File: config.mk
export PLATFORM = ihp-sg13g2
export DESIGN_NAME = alu_multicycle
export DESIGN_NICKNAME = d
export VERILOG_FILES = /design/src/rtl/cpu_common.sv /design/src/rtl/alu_iterative_unit.sv /design/src/rtl/alu_multicycle.sv
export SDC_FILE = /design/constraint.sdc
export NUM_CORES = 1
export LEC_CHECK = 0
export BUFFER_PORTS_ARGS = -buffer_cell sg13g2_buf_1
export CAP_MARGIN = 0
export CORE_MARGIN = 24
export CORE_UTILIZATION = 38
export DETAILED_ROUTE_END_ITERATION = 6
export GPL_TIMING_DRIVEN = 1
export SETUP_SLACK_MARGIN = 0.02
export SYNTH_ARGS = -nofsm -noshare
export SYNTH_HDL_FRONTEND = slang
export SYNTH_SLANG_ARGS = --single-unit
File: constraint.sdc
create_clock -name clk -period 2.7 [get_ports clk]
set_input_delay 0.54 -clock clk [delete_from_list [all_inputs] [get_ports clk]]
set_output_delay 0.54 -clock clk [all_outputs]
set_load 0.005 [all_outputs]
File: src/rtl/cpu_common.sv
// Shared CPU types: ALU operation/operand encodings, flag bundle and ALU FSM states.
package cpu_common;

    typedef enum logic [3:0] {
        ALU_ADD = 4'd0,
        ALU_SUB = 4'd1,
        ALU_AND = 4'd2,
        ALU_OR  = 4'd3,
        ALU_XOR = 4'd4,
        ALU_SL  = 4'd5,
        ALU_SR  = 4'd6,
        ALU_MUL = 4'd7,
        ALU_ASR = 4'd8,
        ALU_DIV = 4'd9,
        ALU_MOD = 4'd10
    } alu_operation_t;

    typedef enum logic [1:0] {
        ALU_RX        = 2'd0,
        ALU_IMMEDIATE = 2'd1
    } alu_operand_t;

    typedef struct packed {
        logic z;
        logic n;
        logic c;
        logic v;
        logic dz;
    } alu_flags_t;

    typedef enum logic [1:0] {
        ALU_IDLE = 2'd0,
        ALU_RUN  = 2'd1,
        ALU_DONE = 2'd2
    } alu_state_t;

endpackage

File: src/rtl/alu_iterative_unit.sv
// Shift-add multiplier and restoring divider sharing one adder/subtractor,
// iteration counter and {acc, q} accumulator pair.
module alu_iterative_unit #(
    parameter int WIDTH = 8
) (
    input  logic             clk,
    input  logic             rst_n,
    input  logic             load,
    input  logic             step,
    input  logic             is_mul,
    input  logic [WIDTH-1:0] a,
    input  logic [WIDTH-1:0] b,
    output logic             last,
    output logic [WIDTH-1:0] lo_next,
    output logic [WIDTH-1:0] hi_next
);
    localparam int MSB = WIDTH - 1;
    localparam int CW  = $clog2(WIDTH);
    localparam logic [CW-1:0] LAST_CNT = CW'(WIDTH - 1);

    logic [WIDTH-1:0] acc_r;
    logic [WIDTH-1:0] q_r;
    logic [WIDTH-1:0] b_r;
    logic             mul_r;
    logic [CW-1:0]    cnt_r;
    logic [WIDTH:0]   x_s;
    logic [WIDTH:0]   sum_s;

    assign last = (cnt_r == LAST_CNT);

    // Shared adder: multiply adds B to the high half, divide trial-subtracts B from the shifted remainder.
    always_comb begin
        x_s     = {WIDTH+1{1'b0}};
        sum_s   = {WIDTH+1{1'b0}};
        lo_next = q_r;
        hi_next = acc_r;
        if (mul_r) begin
            x_s   = {1'b0, acc_r};
            sum_s = x_s + {1'b0, b_r};
            if (q_r[0]) begin
                hi_next = sum_s[WIDTH:1];
                lo_next = {sum_s[0], q_r[MSB:1]};
            end else begin
                hi_next = {1'b0, acc_r[MSB:1]};
                lo_next = {acc_r[0], q_r[MSB:1]};
            end
        end else begin
            x_s   = {acc_r, q_r[MSB]};
            sum_s = x_s - {1'b0, b_r};
            // A borrow out of the top bit means the trial subtraction went negative: restore.
            if (!sum_s[WIDTH]) begin
                hi_next = sum_s[MSB:0];
                lo_next = {q_r[MSB-1:0], 1'b1};
            end else begin
                hi_next = {acc_r[MSB-1:0], q_r[MSB]};
                lo_next = {q_r[MSB-1:0], 1'b0};
            end
        end
    end

    // Operand capture on load, one iteration per step.
    always_ff @(posedge clk or negedge rst_n) begin
        if (!rst_n) begin
            acc_r <= {WIDTH{1'b0}};
            q_r   <= {WIDTH{1'b0}};
            b_r   <= {WIDTH{1'b0}};
            mul_r <= 1'b0;
            cnt_r <= {CW{1'b0}};
        end else if (load) begin
            acc_r <= {WIDTH{1'b0}};
            q_r   <= a;
            b_r   <= b;
            mul_r <= is_mul;
            cnt_r <= {CW{1'b0}};
        end else if (step) begin
            acc_r <= hi_next;
            q_r   <= lo_next;
            cnt_r <= cnt_r + CW'(1);
        end else begin
            acc_r <= acc_r;
            q_r   <= q_r;
            cnt_r <= cnt_r;
        end
    end

endmodule

File: src/rtl/alu_multicycle.sv
// Registered multi-cycle ALU: start/busy/result_valid handshake, single-cycle ops
// computed on accept, MUL/DIV/MOD delegated to alu_iterative_unit.
module alu_multicycle
    import cpu_common::*;
#(
    parameter int WIDTH         = 8,
    parameter bit MUL_ITERATIVE = 1'b1
) (
    input  logic           clk,
    input  logic           rst_async,
    input  logic           start,
    input  alu_operation_t alu_operation,
    input  alu_operand_t   alu_operand,
    input  logic [WIDTH-1:0] r0,
    input  logic [WIDTH-1:0] rX,
    input  logic [WIDTH-1:0] immediate,
    output logic           busy,
    output logic           result_valid,
    output logic [WIDTH-1:0] alu_result,
    output alu_flags_t     alu_flags
);
    localparam int MSB = WIDTH - 1;
    localparam logic [WIDTH:0] WIDTH_V = (WIDTH + 1)'(WIDTH);

    alu_state_t       state_r;
    alu_operation_t   op_r;
    logic             div_zero_r;
    logic             busy_r;
    logic             valid_r;
    logic [WIDTH-1:0] result_r;
    alu_flags_t       flags_r;

    logic [WIDTH-1:0]   b_s;
    logic               operand_ok_s;
    logic               accept_s;
    logic               iter_op_s;
    logic [WIDTH:0]     add_s;
    logic [WIDTH:0]     sub_s;
    logic [2*WIDTH-1:0] prod_s;
    logic [WIDTH-1:0]   asr_s;
    logic               shift_big_s;
    logic [WIDTH-1:0]   single_res_s;
    logic               single_c_s;
    logic               single_v_s;
    logic               single_def_s;
    logic [WIDTH-1:0]   single_out_s;
    alu_flags_t         single_flags_s;
    logic               it_last_s;
    logic [WIDTH-1:0]   it_lo_s;
    logic [WIDTH-1:0]   it_hi_s;
    logic [WIDTH-1:0]   it_res_s;
    alu_flags_t         it_flags_s;

    assign busy         = busy_r;
    assign result_valid = valid_r;
    assign alu_result   = result_r;
    assign alu_flags    = flags_r;

    // Operand B select; an unknown encoding marks the request as undefined.
    always_comb begin
        case (alu_operand)
            ALU_RX:        begin b_s = rX;        operand_ok_s = 1'b1; end
            ALU_IMMEDIATE: begin b_s = immediate; operand_ok_s = 1'b1; end
            default:       begin b_s = {WIDTH{1'b0}}; operand_ok_s = 1'b0; end
        endcase
    end

    assign accept_s    = start && ((state_r == ALU_IDLE) || (state_r == ALU_DONE));
    assign iter_op_s   = operand_ok_s && ((alu_operation == ALU_DIV) || (alu_operation == ALU_MOD) ||
                                          ((alu_operation == ALU_MUL) && MUL_ITERATIVE));
    assign add_s       = {1'b0, r0} + {1'b0, b_s};
    assign sub_s       = {1'b0, r0} - {1'b0, b_s};
    assign prod_s      = {{WIDTH{1'b0}}, r0} * {{WIDTH{1'b0}}, b_s};
    assign asr_s       = $unsigned($signed(r0) >>> b_s);
    assign shift_big_s = ({1'b0, b_s} >= WIDTH_V);

    // Single-cycle datapath evaluated from live inputs; registered on accept.
    always_comb begin
        single_res_s = {WIDTH{1'b0}};
        single_c_s   = 1'b0;
        single_v_s   = 1'b0;
        single_def_s = 1'b1;
        case (alu_operation)
            ALU_ADD: begin
                single_res_s = add_s[MSB:0];
                single_c_s   = add_s[WIDTH];
                single_v_s   = (r0[MSB] == b_s[MSB]) && (add_s[MSB] != r0[MSB]);
            end
            ALU_SUB: begin
                single_res_s = sub_s[MSB:0];
                single_c_s   = sub_s[WIDTH];
                single_v_s   = (r0[MSB] != b_s[MSB]) && (sub_s[MSB] != r0[MSB]);
            end
            ALU_AND: single_res_s = r0 & b_s;
            ALU_OR:  single_res_s = r0 | b_s;
            ALU_XOR: single_res_s = r0 ^ b_s;
            ALU_SL:  single_res_s = shift_big_s ? {WIDTH{1'b0}} : (r0 << b_s);
            ALU_SR:  single_res_s = shift_big_s ? {WIDTH{1'b0}} : (r0 >> b_s);
            ALU_ASR: single_res_s = shift_big_s ? {WIDTH{r0[MSB]}} : asr_s;
            ALU_MUL: begin
                single_res_s = prod_s[MSB:0];
                single_c_s   = |prod_s[2*WIDTH-1:WIDTH];
            end
            default: single_def_s = 1'b0;
        endcase
    end

    // Undefined requests collapse to a zero result with all flags clear.
    always_comb begin
        if (single_def_s && operand_ok_s) begin
            single_out_s   = single_res_s;
            single_flags_s = '{z: (single_res_s == {WIDTH{1'b0}}), n: single_res_s[MSB],
                               c: single_c_s, v: single_v_s, dz: 1'b0};
        end else begin
            single_out_s   = {WIDTH{1'b0}};
            single_flags_s = '{default: 1'b0};
        end
    end

    alu_iterative_unit #(.WIDTH(WIDTH)) u_iter (
        .clk     (clk),
        .rst_n   (rst_async),
        .load    (accept_s && iter_op_s),
        .step    (state_r == ALU_RUN),
        .is_mul  (alu_operation == ALU_MUL),
        .a       (r0),
        .b       (b_s),
        .last    (it_last_s),
        .lo_next (it_lo_s),
        .hi_next (it_hi_s)
    );

    // Iterative result selection from the unit's final-iteration values.
    always_comb begin
        it_res_s   = it_lo_s;
        it_flags_s = '{default: 1'b0};
        case (op_r)
            ALU_MUL: it_flags_s.c  = |it_hi_s;
            ALU_MOD: begin
                it_res_s      = it_hi_s;
                it_flags_s.dz = div_zero_r;
            end
            default: it_flags_s.dz = div_zero_r;
        endcase
        it_flags_s.z = (it_res_s == {WIDTH{1'b0}});
        it_flags_s.n = it_res_s[MSB];
    end

    // Control FSM with registered handshake and result outputs.
    always_ff @(posedge clk or negedge rst_async) begin
        if (!rst_async) begin
            state_r    <= ALU_IDLE;
            op_r       <= ALU_ADD;
            div_zero_r <= 1'b0;
            busy_r     <= 1'b0;
            valid_r    <= 1'b0;
            result_r   <= {WIDTH{1'b0}};
            flags_r    <= '{default: 1'b0};
        end else begin
            case (state_r)
                ALU_IDLE, ALU_DONE: begin
                    if (accept_s && iter_op_s) begin
                        state_r    <= ALU_RUN;
                        op_r       <= alu_operation;
                        div_zero_r <= (b_s == {WIDTH{1'b0}});
                        busy_r     <= 1'b1;
                        valid_r    <= 1'b0;
                    end else if (accept_s) begin
                        state_r  <= ALU_DONE;
                        busy_r   <= 1'b0;
                        valid_r  <= 1'b1;
                        result_r <= single_out_s;
                        flags_r  <= single_flags_s;
                    end else begin
                        state_r <= ALU_IDLE;
                        busy_r  <= 1'b0;
                        valid_r <= 1'b0;
                    end
                end
                ALU_RUN: begin
                    if (it_last_s) begin
                        state_r  <= ALU_DONE;
                        busy_r   <= 1'b0;
                        valid_r  <= 1'b1;
                        result_r <= it_res_s;
                        flags_r  <= it_flags_s;
                    end else begin
                        state_r <= ALU_RUN;
                        busy_r  <= 1'b1;
                        valid_r <= 1'b0;
                    end
                end
                default: begin
                    state_r <= ALU_IDLE;
                    busy_r  <= 1'b0;
                    valid_r <= 1'b0;
                end
            endcase
        end
    end

endmodule

After elaboration in Yosys (flattened, before gate mapping). Index checks and enable logic that the tools add are counted.

Input bits: 33. Memory bits (read-only): 0. RAM bits: 0. Register bits: 50. Logic and storage cells: 121. Latch bits: 0. Output and inout port bits: 15. Memories: 0.

Muxes and demuxes: 45. $lt $le $gt $ge: 1. $add $sub $neg: 5. Shift-type cells: 3. Divide/modulo/power cells: 0. Reductions and logical operators: 24. Multiply operators: 1. Equality and inequality tests: 23. Bitwise logic cells: 3.

Operator list (count): $mux W8 (17); $pmux W8 S9 (1); $pmux W8 S2 (2); $logic_not A8 Y1 (3); $eq A4 B3 Y1 const B (5); $mux W5 (4); $add A8 B8 Y9 (2); $eq A4 B4 Y1 const B (4); $mul A8 B8 Y16 (1); $reduce_or A8 Y1 (2); $mux W1 (10); $pmux W5 S2 (1); $reduce_or A9 Y1 (1); $sub A8 B8 Y9 (1); $sub A9 B8 Y9 (1); $and A8 B8 Y8 (1); $eq A4 B2 Y1 const B (2); $ge A8 B4 Y1 const B (1); $or A8 B8 Y8 (1); $shl A8 B8 Y8 (1); $shr A8 B8 Y8 (1); $sshr A8 B8 Y8 (1); $xor A8 B8 Y8 (1); $logic_and A1 B1 Y1 (6); 20 further kinds (35).

Logic depth before layout (Yosys ltp). Gate-level depths: netlist (run 1).

Word-level depth: 10. Depth in mapped cells: 17. Gate-level depth less buffers: 11.

Hierarchy. A second synthesis (run 1) with hierarchy kept.

Cell total of the unflattened synthesis: 983. Area, all modules: 11743.4 um^2.

By module, submodules not included: alu_multicycle (area an instance 7207.5 um^2, instances 1, sequential area each 930.8 um^2, cells each 655); alu_iterative_unit (area an instance 4535.9 um^2, instances 1, sequential area each 1371.7 um^2, cells each 328).

Worst setup path after synthesis (run 1). Ideal clock, no wire load.

Kind: input to register. From: in alu_operand[0]. To: reg result_r[7], in the netlist alu_result[7]. Path slack: 189 ps. Buffers on the path: 3. Library setup time: 138 ps. Cell stages on the path: 14. Arrival: 2373 ps. Required time: 2562 ps. Cells stage by stage: buf_16 -> mux2_2 -> buf_8 -> a221oi_1 -> buf_2 -> or3_1 -> nand4_1 -> xnor2_1 -> xor2_1 -> a21oi_1 -> o21ai_1 -> and4_1 -> mux2_1 -> a221oi_1.

Longest elaborated chain between the ends: 9. Elaborated cells on any way between the ends: 28. Those cells by class: 2 x add/sub; 1 x mul; 1 x order compare; 2 x eq/ne; 3 x shift; 10 x mux; 3 x bitwise; 6 x reduce/logical.

RTL lines: start, declared (line alu_multicycle.sv:13) `input alu_operand_t alu_operand,`; parallel branches: the longest is 9 deep, another holds $mul A8 B8 Y16; end signal, assigned (line alu_multicycle.sv:157) `result_r <= {WIDTH{1'b0}};`; end signal, assigned (line alu_multicycle.sv:172) `result_r <= single_out_s;`; end signal, assigned (line alu_multicycle.sv:185) `result_r <= it_res_s;`; end, declared (line alu_multicycle.sv:30) `logic [WIDTH-1:0] result_r;`.

Several ways; the timed one is not identified. The select of a mux whose other input is x is not followed. A chain may end at the register's enable or synchronous reset.

Final worst setup path (run 1).
From: in alu_operand[0]. To: reg flags_r (netlist bit alu_flags[4]).

Longest elaborated chain between the ends: 10. Elaborated cells on any way between the ends: 29. Those cells by class: 2 x add/sub; 1 x mul; 1 x order compare; 2 x eq/ne; 3 x shift; 10 x mux; 3 x bitwise; 7 x reduce/logical.

RTL lines: parallel branches: the longest is 10 deep, another holds $mul A8 B8 Y16; end signal, assigned (line alu_multicycle.sv:173) `flags_r <= single_flags_s;`; end signal, assigned (line alu_multicycle.sv:186) `flags_r <= it_flags_s;`; end, declared (line alu_multicycle.sv:31) `alu_flags_t flags_r;`.

Several ways; the timed one is not identified. The select of a mux whose other input is x is not followed.

==> flow_summary.toml, run 1 <==
[synthesis]
synth_comb_area_leader = "simple AND/OR/NAND/NOR gates"
synth_most_common_cell = "nand2_1"
synthTopCellsByArea = "dfrbpq_1 (18%), o21ai_1 (9.1%), nand2_1 (8.3%)"
synth-xor-area-share_pct = 7.71
synth-compound-area-share_pct = 25.0
synth_cell_types = 35
syn-cell-area_sq_um = 13000
netlist_instances = 1119
netlist_top_cells_count = "nand2_1 (149), o21ai_1 (131), nor2_1 (93), buf_1 (72), a21oi_1 (71)"
yosysWarningCount = 1
yosysSeqAreaShare_pct = 17.7
synth-simple-area-share_pct = 33.4
ys.flop_type = "dfrbpq_1"
yosysTopAreaCell = "dfrbpq_1"
synth_top_area_share_pct = 17.7
muxShareOfSynthArea_pct = 5.66
ys_ff_latch = 47
syn-num-nets = 1152
syn_area_per_cell_sq_um = 11.6

[drt]
vias = 8882
final_antenna_net_count = 0
post-route-drc-count = 0
drt-metal2-wl_um = 17100
metal3_length_um = 16600
dr_wl_metal4_um = 2880
top_layer = "Metal5"
dr.first_iter.drc_count = 845
dr.pass1.iters = 5
wl_per_cell_um = 28.1
wl_um = 36600
vias_per_cell = 6.81

[power]
ir_worst_vdd_uv = 10400
finalPower_uw = 3690
power_leakage_uw = 1.24
power_density_nw_per_um2 = 257

[sta]
worst_slew_pin_slew_ns = 0.430
slew_violations = 0
hold_viol_final = 0
max_freq_mhz = 385
fin_crit_ns = 2.60
finalCritPeriodShare_pct = 96.2
drv_fanout = 0
grt_setup_unrepaired = "yes"
fin_ws_ns = 0.103
slew_headroom_pct = 82.8
setup_viol = 0
clock_skew_ns = 0.00516

[cts]
cts_tree = "built"
clock-sinks = 47
cts-buffers-inserted = 9
clock_latency_ns = 0.18
cts-root-buf = "buf_8"
ctsLongestPathBuffers = 2
h-tree-depth = 3
clk_pin_slew_worst_paths_ns = 0.03

[critical_path]
worstSetupPathType = "in2reg"
critPathLaunchType = "input port"
endpoint_kind = "flip-flop"
path_max_fanout = 8
cp_slowest_cell = "a221oi_1"
max_stage_delay_ns = 0.24
critical_path.cell_chain = "buf_4 -> buf_8 -> mux2_2 -> a221oi_1 -> buf_1 -> buf_2 -> o21ai_1 -> nand4_1 -> xnor2_1 -> xor2_1 -> buf_2 -> and2_1 -> or4_1 -> nand4_1 -> buf_4 -> nor4_2 -> or3_1"
required_ns = 2.76
cp.arrival_ns = 2.66

[grt]
first_global_vias = 8517
track_usage_pct = 8.78
grt_max_degree = 9
grt_pass1_wl_um = 56500
globalRouteOverflowTotal = 0
antenna_found_initial = 0

[die]
pin_count = 48
core_sq_um = 33500
die_x_um = 233
rows = 48
die-area_sq_um = 54200
n_tap_cell = 0
start_util_pct = 38.7
die_y_um = 233

[status]
status = "completed"

[layout]
antenna-diode-count = 0
area_growth_pct = 10.7
nets = 1338
post-route-util_pct = 42.9
drive_gt1_share_pct = 5.29

[placed_design]
dpl.hpwl_um = 30700
dp_slack_ns = -0.181
port_buffers = 47
gp_congestion = 0.541

[job]
drv_cap = 0

[hold_path]
hold_class = "reg2reg"
==> what timing repair did <==
| action | in CTS | in global routing |
|---|---|---|
| pin swaps | 1 | 18 |
| setup endpoints to repair | 1 | 6 |
| gates resized for setup | 1 | 17 |
| hold buffers | 0 | 0 |
| setup buffers | 1 | 8 |
==> layout make-up <==
cell class / instances / area [sq um]
sequential: 47 / 2300
clock buffer: 9 / 212
timing repair buffer: 285 / 2290
inverter: 42 / 229
multi-input combinational: 920 / 9350
fill: 2201 / 19100
clock inverter: 1 / 5.44
==> cells in the final DEF (no fill, tap or decap), drive strengths merged, types with 4 or more instances in the layout <==
cell type / synthesis / layout
or4: 6 / 6
a21oi: 71 / 71
a22oi: 40 / 40
a221oi: 43 / 43
nor2b: 16 / 16
and2: 34 / 34
or2: 20 / 20
nand4: 22 / 22
nand3b: 4 / 4
nand2b: 34 / 34
nand3: 48 / 48
nand2: 152 / 152
o21ai: 131 / 131
nor4: 20 / 20
buf: 110 / 294
inv: 42 / 43
xnor2: 59 / 59
mux2: 34 / 34
nor2: 93 / 93
dfrbpq: 47 / 47
nor3: 28 / 28
a21o: 28 / 28
and3: 12 / 12
xor2: 10 / 10
or3: 9 / 9
==> registers in the layout, indices dropped and copies added (netlist names) <==
signal / flops
u_iter.b_r: 8
alu_result: 8
div_zero_r: 1
u_iter.mul_r: 1
u_iter.acc_r: 8
alu_flags: 4
u_iter.cnt_r: 3
state_r: 2
u_iter.q_r: 8
op_r: 4
==> worst paths after layout <==
check                                           from  slack (ns)  cells after the start                         to
hold / removal              alu_flags[1]$_DFFE_PN0P_        0.29                      2   alu_flags[1]$_DFFE_PN0P_
max in group asynchronous                  rst_async        1.39                      4     div_zero_r$_DFFE_PN0P_
hold reg to reg             alu_flags[1]$_DFFE_PN0P_        0.29                      2   alu_flags[1]$_DFFE_PN0P_
min in group asynchronous                  rst_async        0.80                      2  u_iter.b_r[4]$_DFFE_PN0P_
setup / recovery                      alu_operand[0]        0.10                     17   alu_flags[4]$_DFFE_PN0P_
setup reg to reg           u_iter.b_r[0]$_DFFE_PN0P_        0.23                     11   alu_flags[4]$_DFFE_PN0P_
==> critical path: cells and delay by family <==
kind	cells	cell delay [ns]
compound gates	2	0.31
xor+xnor	2	0.30
buf+inv	6	0.67
mux	1	0.18
simple gates	6	0.66
==> stage by stage <==
stage / hold WS [ns] / cell area (sq um) / std cells / TNS (ns)
floorplan: 0.270 / 13000 / 1119 / 0
finish: 0.285 / 14400 / 1304 / 0
CTS: 0.284 / 14300 / 1296 / 0
detailed placement: 0.276 / 14000 / 1285 / -0.546
global placement: 0.275 / 14000 / 1285 / -0.254
global route: 0.300 / 14400 / 1304 / -0.102
==> logic make-up after synthesis <==
family,count (synthesis)
XOR/XNOR,69
AO/OA/AOI/OAI,313
flip-flops,47
AND/OR/NAND/NOR,501
buffers and inverters,152
multiplexers,37
==> where the power goes <==
part / total (uW) / switching (uW) / internal, uW
logic: 1910 / 1130 / 780
clock network: 415 / 168 / 246
registers: 1370 / 151 / 1220
total: 3690 / 1450 / 2240
==> layer usage <==
layer / global-route usage (%) / vias up
Metal5: 0 / -
Metal4: 0.504 / 2
Metal3: 14.0 / 419
Metal2: 21.4 / 4114
Metal1: - / 4347
No activity file was read; power rests on OpenSTA's default activity.
==> run 2, diff against run 1 <==
--- a/config.mk
+++ b/config.mk
@@ -5,6 +5,7 @@
 export SDC_FILE = /design/constraint.sdc
 export NUM_CORES = 1
 export LEC_CHECK = 0
+export ABC_AREA = 1
 export BUFFER_PORTS_ARGS = -buffer_cell sg13g2_buf_1
 export CAP_MARGIN = 0
 export CORE_MARGIN = 24
==> run 2 against run 1 <==
Critical path depth is 6 higher. Wire length decreased by 13%. Sequential cell count unchanged. Final cell count grew 8.6%. Critical path type unchanged. Count of clock-buffer cells in the layout did not move. Register-to-register slack better by 0.09 ns. Combinational power decreased by 14%. Setup slack improved by 0.057 ns. Clock power rose by 1%. Via count fell by 5.6%.
==> flow_summary.toml, run 2 <==
[status]
status = "completed"

[cts]
clk_pin_slew_worst_paths_ns = 0.03
clock-sinks = 47
cts-root-buf = "buf_8"
cts_tree = "built"
clock_latency_ns = 0.18
cts-buffers-inserted = 9
ctsLongestPathBuffers = 2
h-tree-depth = 3
cts_hold_buffers = 0

[sta]
hold_viol_final = 0
drv_fanout = 0
holdWs_ns = 0.285
clock_skew_ns = 0.00448
slew_headroom_pct = 73.8
fin_crit_ns = 2.54
finalCritPeriodShare_pct = 94.1
setup_viol = 0
max_freq_mhz = 394
slew_violations = 0
worst_slew_pin_slew_ns = 0.657
fin_ws_ns = 0.160

[synthesis]
synthTopCellsByArea = "dfrbpq_1 (19%), nand2_1 (17%), nand3_1 (8.1%)"
syn-num-nets = 1213
syn_area_per_cell_sq_um = 10.2
synth_cell_types = 33
yosysTopAreaCell = "dfrbpq_1"
synth_top_area_share_pct = 19.1
yosysSeqAreaShare_pct = 19.1
yosysWarningCount = 1
netlist_instances = 1180
netlist_top_cells_count = "nand2_1 (282), inv_1 (154), nor2_1 (125), nand3_1 (107), a21oi_1 (77)"
ys_ff_latch = 47
ys.flop_type = "dfrbpq_1"
synth_most_common_cell = "nand2_1"
syn-cell-area_sq_um = 12000

[die]
die_y_um = 226
core_sq_um = 30900
start_util_pct = 39.0
n_tap_cell = 0
rows = 46
die-area_sq_um = 51100
pin_count = 48
die_x_um = 226

[layout]
final_common_cell = "nand2_1"
instances_no_fill = 1416
antenna-diode-count = 0
drive_gt1_share_pct = 9.11
post-route-util_pct = 45.7
final_cell_mix = "nand2_1 (259), buf_1 (251), inv_1 (152), nor2_1 (117), nand3_1 (107)"
area_growth_pct = 17.2
nets = 1450

[drt]
vias_per_cell = 5.92
dr.first_iter.drc_count = 506
dr_wl_metal4_um = 2010
vias = 8387
dr.pass1.iters = 5
wl_per_cell_um = 22.4
wl_um = 31700
post-route-drc-count = 0
drt-metal2-wl_um = 16000
final_antenna_net_count = 0
metal3_length_um = 13700

[placed_design]
port_buffers = 47
dpl.hpwl_um = 26800
dp_cells = 1381
dp_slack_ns = -0.187
gp_congestion = 0.510

[critical_path]
max_stage_delay_ns = 0.19
cp_top_family = "simple AND/OR/NAND/NOR gates"
worstSetupPathType = "in2reg"
required_ns = 2.75
path_buf_inv = 2
critPathLaunchType = "input port"
cp_slowest_cell = "o21ai_1"
cpMostUsedCell = "nand2_2"
cp.arrival_ns = 2.59
critical_path.cell_chain = "buf_8 -> nor2_2 -> buf_8 -> nand2_2 -> nand2_2 -> nand2_2 -> nand2_2 -> nand2_2 -> nand2_1 -> nand3_1 -> nand2_2 -> nand3_1 -> nand3_1 -> nand3_1 -> nand2_2 -> nor2_1 -> o21ai_1 -> nand2_2 -> nand3_1 -> nand2_2 -> nor2_2 -> nand3_1 -> a21oi_1"
r2r_cells = 21
endpoint_kind = "flip-flop"
cp.depth = 23
path_max_fanout = 8

[power]
p_int_uw = 2090
p_sw_uw = 1290
ir_worst_vdd_uv = 6660
power_leakage_uw = 1.08
p_comb_share_pct = 48.6
p_sw_share_pct = 38.2
power_density_nw_per_um2 = 240
pwr-share-seq_pct = 39.0
p_clk_share_pct = 12.4

[grt]
first_global_vias = 7903
globalRouteOverflowTotal = 0
grt_pass1_wl_um = 48800
antenna_found_initial = 0
track_usage_pct = 8.10
grt_max_degree = 9

[hold_path]
min_path_cells = 2
hold_class = "reg2reg"

[job]
drv_cap = 0
-- run 2: cell count changes in the layout (fill, tap and decap cells not counted), sizes merged, moves of 21 or more --
cell	change
and2	-24
nand2	+159
o21ai	-55
mux2	-32
a221oi	-32
inv	+118
nor2	+39
a21o	-21
nand3	+59
-- run 2: worst paths after layout --
check,slack (ns),from,end
min in group asynchronous,0.62,rst_async,op_r[1]$_DFFE_PN0P_
setup / recovery,0.16,alu_operand[0],alu_flags[4]$_DFFE_PN0P_
hold reg to reg,0.28,alu_result[0]$_DFFE_PN0P_,alu_result[0]$_DFFE_PN0P_
max in group asynchronous,1.40,rst_async,u_iter.b_r[6]$_DFFE_PN0P_
setup reg to reg,0.32,u_iter.q_r[7]$_DFFE_PN0P_,alu_flags[2]$_DFFE_PN0P_
hold / removal,0.28,alu_result[0]$_DFFE_PN0P_,alu_result[0]$_DFFE_PN0P_
-- run 2: tightest hold or removal path: stages, from the launching register on --
cell	delay [ns]
dfrbpq_1	0.17
nand2_1	0.04
o21ai_1	0.04
-- run 2: metal layers --
metal | GRT usage, % | vias to the layer above | share of wire (%)
Metal5 | 0 | - | 0.0095
Metal4 | 0.223 | 2 | 6.3
Metal3 | 12.8 | 310 | 43
Metal2 | 20.2 | 3784 | 51
Metal1 | - | 4291 | -
-- run 2: power groups by stage --
stage | sequential (uW) | clock (uW) | combinational, uW
2_1_floorplan | 1280 | 0 | 1220
3_3_place_gp | 1330 | 0 | 1550
3_5_place_dp | 1330 | 0 | 1570
4_1_cts | 1320 | 430 | 1580
5_1_grt | 1340 | 451 | 1840
6_report | 1320 | 420 | 1650
-- run 2: through the flow --
stage / instance area [sq um] / power (uW) / TNS, ns
detailed placement: 13500 / 2910 / -0.638
finish: 14100 / 3390 / 0
CTS: 13700 / 3340 / 0
global route: 14100 / 3640 / -0.0184
floorplan: 12000 / 2490 / 0
global placement: 13500 / 2880 / -0.193
-- run 2: timing repair --
| item | in CTS | in global routing |
|---|---|---|
| resized for setup | 1 | 59 |
| setup buffers | 0 | 25 |
| pin swaps | 0 | 42 |
| setup endpoints to repair | 1 | 7 |
-- run 2: layout make-up --
type,instances,area [sq um]
Inverter,160,909
Sequential cell,47,2300
Clock inverter,1,5.44
Fill cell,2086,16800
Multi-Input combinational cell,924,8510
Clock buffer,9,212
Timing Repair Buffer,275,2170
-- run 2: logic make-up (layout without fill, tap and decap cells) --
logic type	count (synthesis)	in the layout	synth area share, %
and+or+nand+nor	654	654	44.2
buffers and inverters	209	445	11.7
AOI/OAI and AO/OA	197	197	16.1
xor gates and xnor gates	71	71	8.56
DFF	47	47	19.1
muxes	2	2	0.301
==> run 3, diff against run 2 <==
--- a/config.mk
+++ b/config.mk
@@ -15,4 +15,5 @@
 export SETUP_SLACK_MARGIN = 0.02
 export SYNTH_ARGS = -nofsm -noshare
 export SYNTH_HDL_FRONTEND = slang
+export SYNTH_HIERARCHICAL = 1
 export SYNTH_SLANG_ARGS = --single-unit
==> constraint.sdc (replaced) <==
create_clock -name clk -period 2.7 [get_ports clk]
set_input_delay 0.27 -clock clk [delete_from_list [all_inputs] [get_ports clk]]
set_output_delay 0.27 -clock clk [all_outputs]
set_load 0.005 [all_outputs]
==> run 3 against run 2 <==
Hold slack better by 0.0013 ns. Wire length rose by 1.1%. Sequential cell count did not move. Combinational power is 6% higher. Non-clock buffer count shrank 135. Synthesized cell count is 7.5% higher. Critical endpoint is now alu_flags[2]$_DFFE_PN0P_. Largest power group unchanged. Highest routed layer unchanged.
==> flow_summary.toml, run 3 <==
[sta]
hold_viol_final = 0
fin_tns_setup_ns = 0
slew_violations = 0
slew_headroom_pct = 76.8
worst_slew_pin_slew_ns = 0.581
finalCritPeriodShare_pct = 91.6
fin_ws_ns = 0.227
grt_setup_unrepaired = "no"
fin_crit_ns = 2.47
max_freq_mhz = 404
clock_skew_ns = 0.00470
setup_viol = 0
drv_fanout = 0

[drt]
wl_um = 32100
dr.first_iter.drc_count = 558
final_antenna_net_count = 0
dr.pass1.iters = 5
vias_per_cell = 6.06
vias = 8354
post-route-drc-count = 0
wl_per_cell_um = 23.3

[critical_path]
path_max_fanout = 4
max_stage_delay_ns = 0.18
cp_slowest_cell = "xnor2_1"
worstSetupPathType = "in2reg"
critPathLaunchType = "input port"
endpoint_kind = "flip-flop"
r2r_cells = 23
required_ns = 2.76
cp.arrival_ns = 2.54

[die]
pin_count = 48
die_x_um = 234
n_tap_cell = 0
core_sq_um = 33600
start_util_pct = 39.0
die-area_sq_um = 54600
die_y_um = 234
rows = 48

[cts]
clk_pin_slew_worst_paths_ns = 0.03
cts-root-buf = "buf_8"
ctsLongestPathBuffers = 2
h-tree-depth = 3
cts_hold_buffers = 0
cts-buffers-inserted = 9
clock-sinks = 47
clock_latency_ns = 0.18
cts_tree = "built"

[synthesis]
syn_area_per_cell_sq_um = 10.3
synthTopCellsByArea = "dfrbpq_1 (18%), nand2_1 (14%), nand2_2 (7.9%)"
yosysTopAreaCell = "dfrbpq_1"
yosysSeqAreaShare_pct = 17.6
synth_cell_types = 34
syn-num-nets = 1302
yosysWarningCount = 4
synth_most_common_cell = "nand2_1"
netlist_instances = 1269
syn-cell-area_sq_um = 13100
netlist_top_cells_count = "nand2_1 (252), inv_1 (170), nor2_1 (115), nand3_1 (104), o21ai_1 (102)"
ys.flop_type = "dfrbpq_1"
ys_ff_latch = 47
synth_top_area_share_pct = 17.6

[power]
ir_worst_vdd_uv = 7060
power_density_nw_per_um2 = 253
finalPower_uw = 3530
power_leakage_uw = 1.26

[job]
drv_cap = 0

[grt]
track_usage_pct = 7.67
grt_max_degree = 9
antenna_found_initial = 0
first_global_vias = 7801
globalRouteOverflowTotal = 0
grt_pass1_wl_um = 49700

[layout]
final_common_cell = "nand2_1"
final_cell_mix = "nand2_1 (251), inv_1 (171), buf_1 (128), nor2_1 (113), nand3_1 (104)"
area_growth_pct = 6.66
antenna-diode-count = 0
stdcell_area_sq_um = 14000
nets = 1413
drive_gt1_share_pct = 13.6
instances_no_fill = 1379
fillers = 2268

[placed_design]
dpl.hpwl_um = 27200
dp_cells = 1358
port_buffers = 47
dp_slack_ns = -0.0444
place_area_sq_um = 13700
gp_congestion = 0.560

[status]
status = "completed"

[hold_path]
min_path_cells = 2
hold_class = "reg2reg"
==> run 3: cell types whose count changed in the layout (fill, tap and decap cells not counted), sizes merged, moves of 4 or more <==
cell	change
a21oi	+10
a221oi	-5
buf	-135
inv	+27
nand2	+36
nor2	+11
nor3	-12
nor4	+4
o21ai	+26
xnor2	-5
xor2	+10
==> run 3: worst paths after layout <==
path	from	slack, ns	end
min in group asynchronous	rst_async	0.45	u_iter/q_r[4]$_DFFE_PN0P_
hold reg to reg	alu_result[1]$_DFFE_PN0P_	0.29	alu_result[1]$_DFFE_PN0P_
setup reg to reg	u_iter/acc_r[0]$_DFFE_PN0P_	0.50	alu_flags[4]$_DFFE_PN0P_
setup / recovery	alu_operand[1]	0.23	alu_flags[2]$_DFFE_PN0P_
hold / removal	alu_result[1]$_DFFE_PN0P_	0.29	alu_result[1]$_DFFE_PN0P_
max in group asynchronous	rst_async	1.72	alu_result[1]$_DFFE_PN0P_
==> run 3: critical path: cells and delay by family <==
family | cells | cell delay, ns
AND/OR/NAND/NOR | 19 | 1.30
buffers and inverters | 6 | 0.46
XOR/XNOR | 2 | 0.32
AO/OA/AOI/OAI | 2 | 0.21
==> run 3: stage by stage <==
step / hold WS [ns] / util [%]
after floorplan: 0.260 / -
after global placement: 0.275 / 40.6
after detailed placement: 0.280 / 40.6
after CTS: 0.289 / 41.3
after global routing: 0.311 / 41.6
final: 0.286 / 41.6
==> run 3: cells by family after synthesis <==
group | synth area share [%]
AND/OR/NAND/NOR | 44.9
AO/OA/AOI/OAI | 17.1
buffers and inverters | 11.6
XOR/XNOR | 8.41
flip-flops | 17.6
multiplexers | 0.415
==> run 3: metal layers <==
layer	global-route usage (%)	part of all wire (%)	vias up	routed length, um
Metal3	11.8	43	311	13700
Metal1	-	-	4296	-
Metal2	19.5	51	3733	16400
Metal5	0	0.17	-	53
Metal4	0.224	6.0	14	1930
==> run 3: power breakdown <==
group | internal [uW] | switching, uW
Clock | 246 | 177
Sequential | 1220 | 137
Combinational | 643 | 1110
Total | 2110 | 1420
==> run 3: repair_timing <==
action	CTS	global route
setup buffers	0	11
gates resized for setup	0	9
setup endpoints to repair	0	4
==> run 3: layout make-up <==
cell class | instances | area, sq um | area share [%]
inverters | 187 | 1080 | 7.73
clock buffers | 9 | 212 | 1.52
repair buffers | 140 | 1070 | 7.67
clock inverters | 1 | 5.44 | 0.0389
flip-flops and latches | 47 | 2300 | 16.5
multi-input cells | 995 | 9310 | 66.6
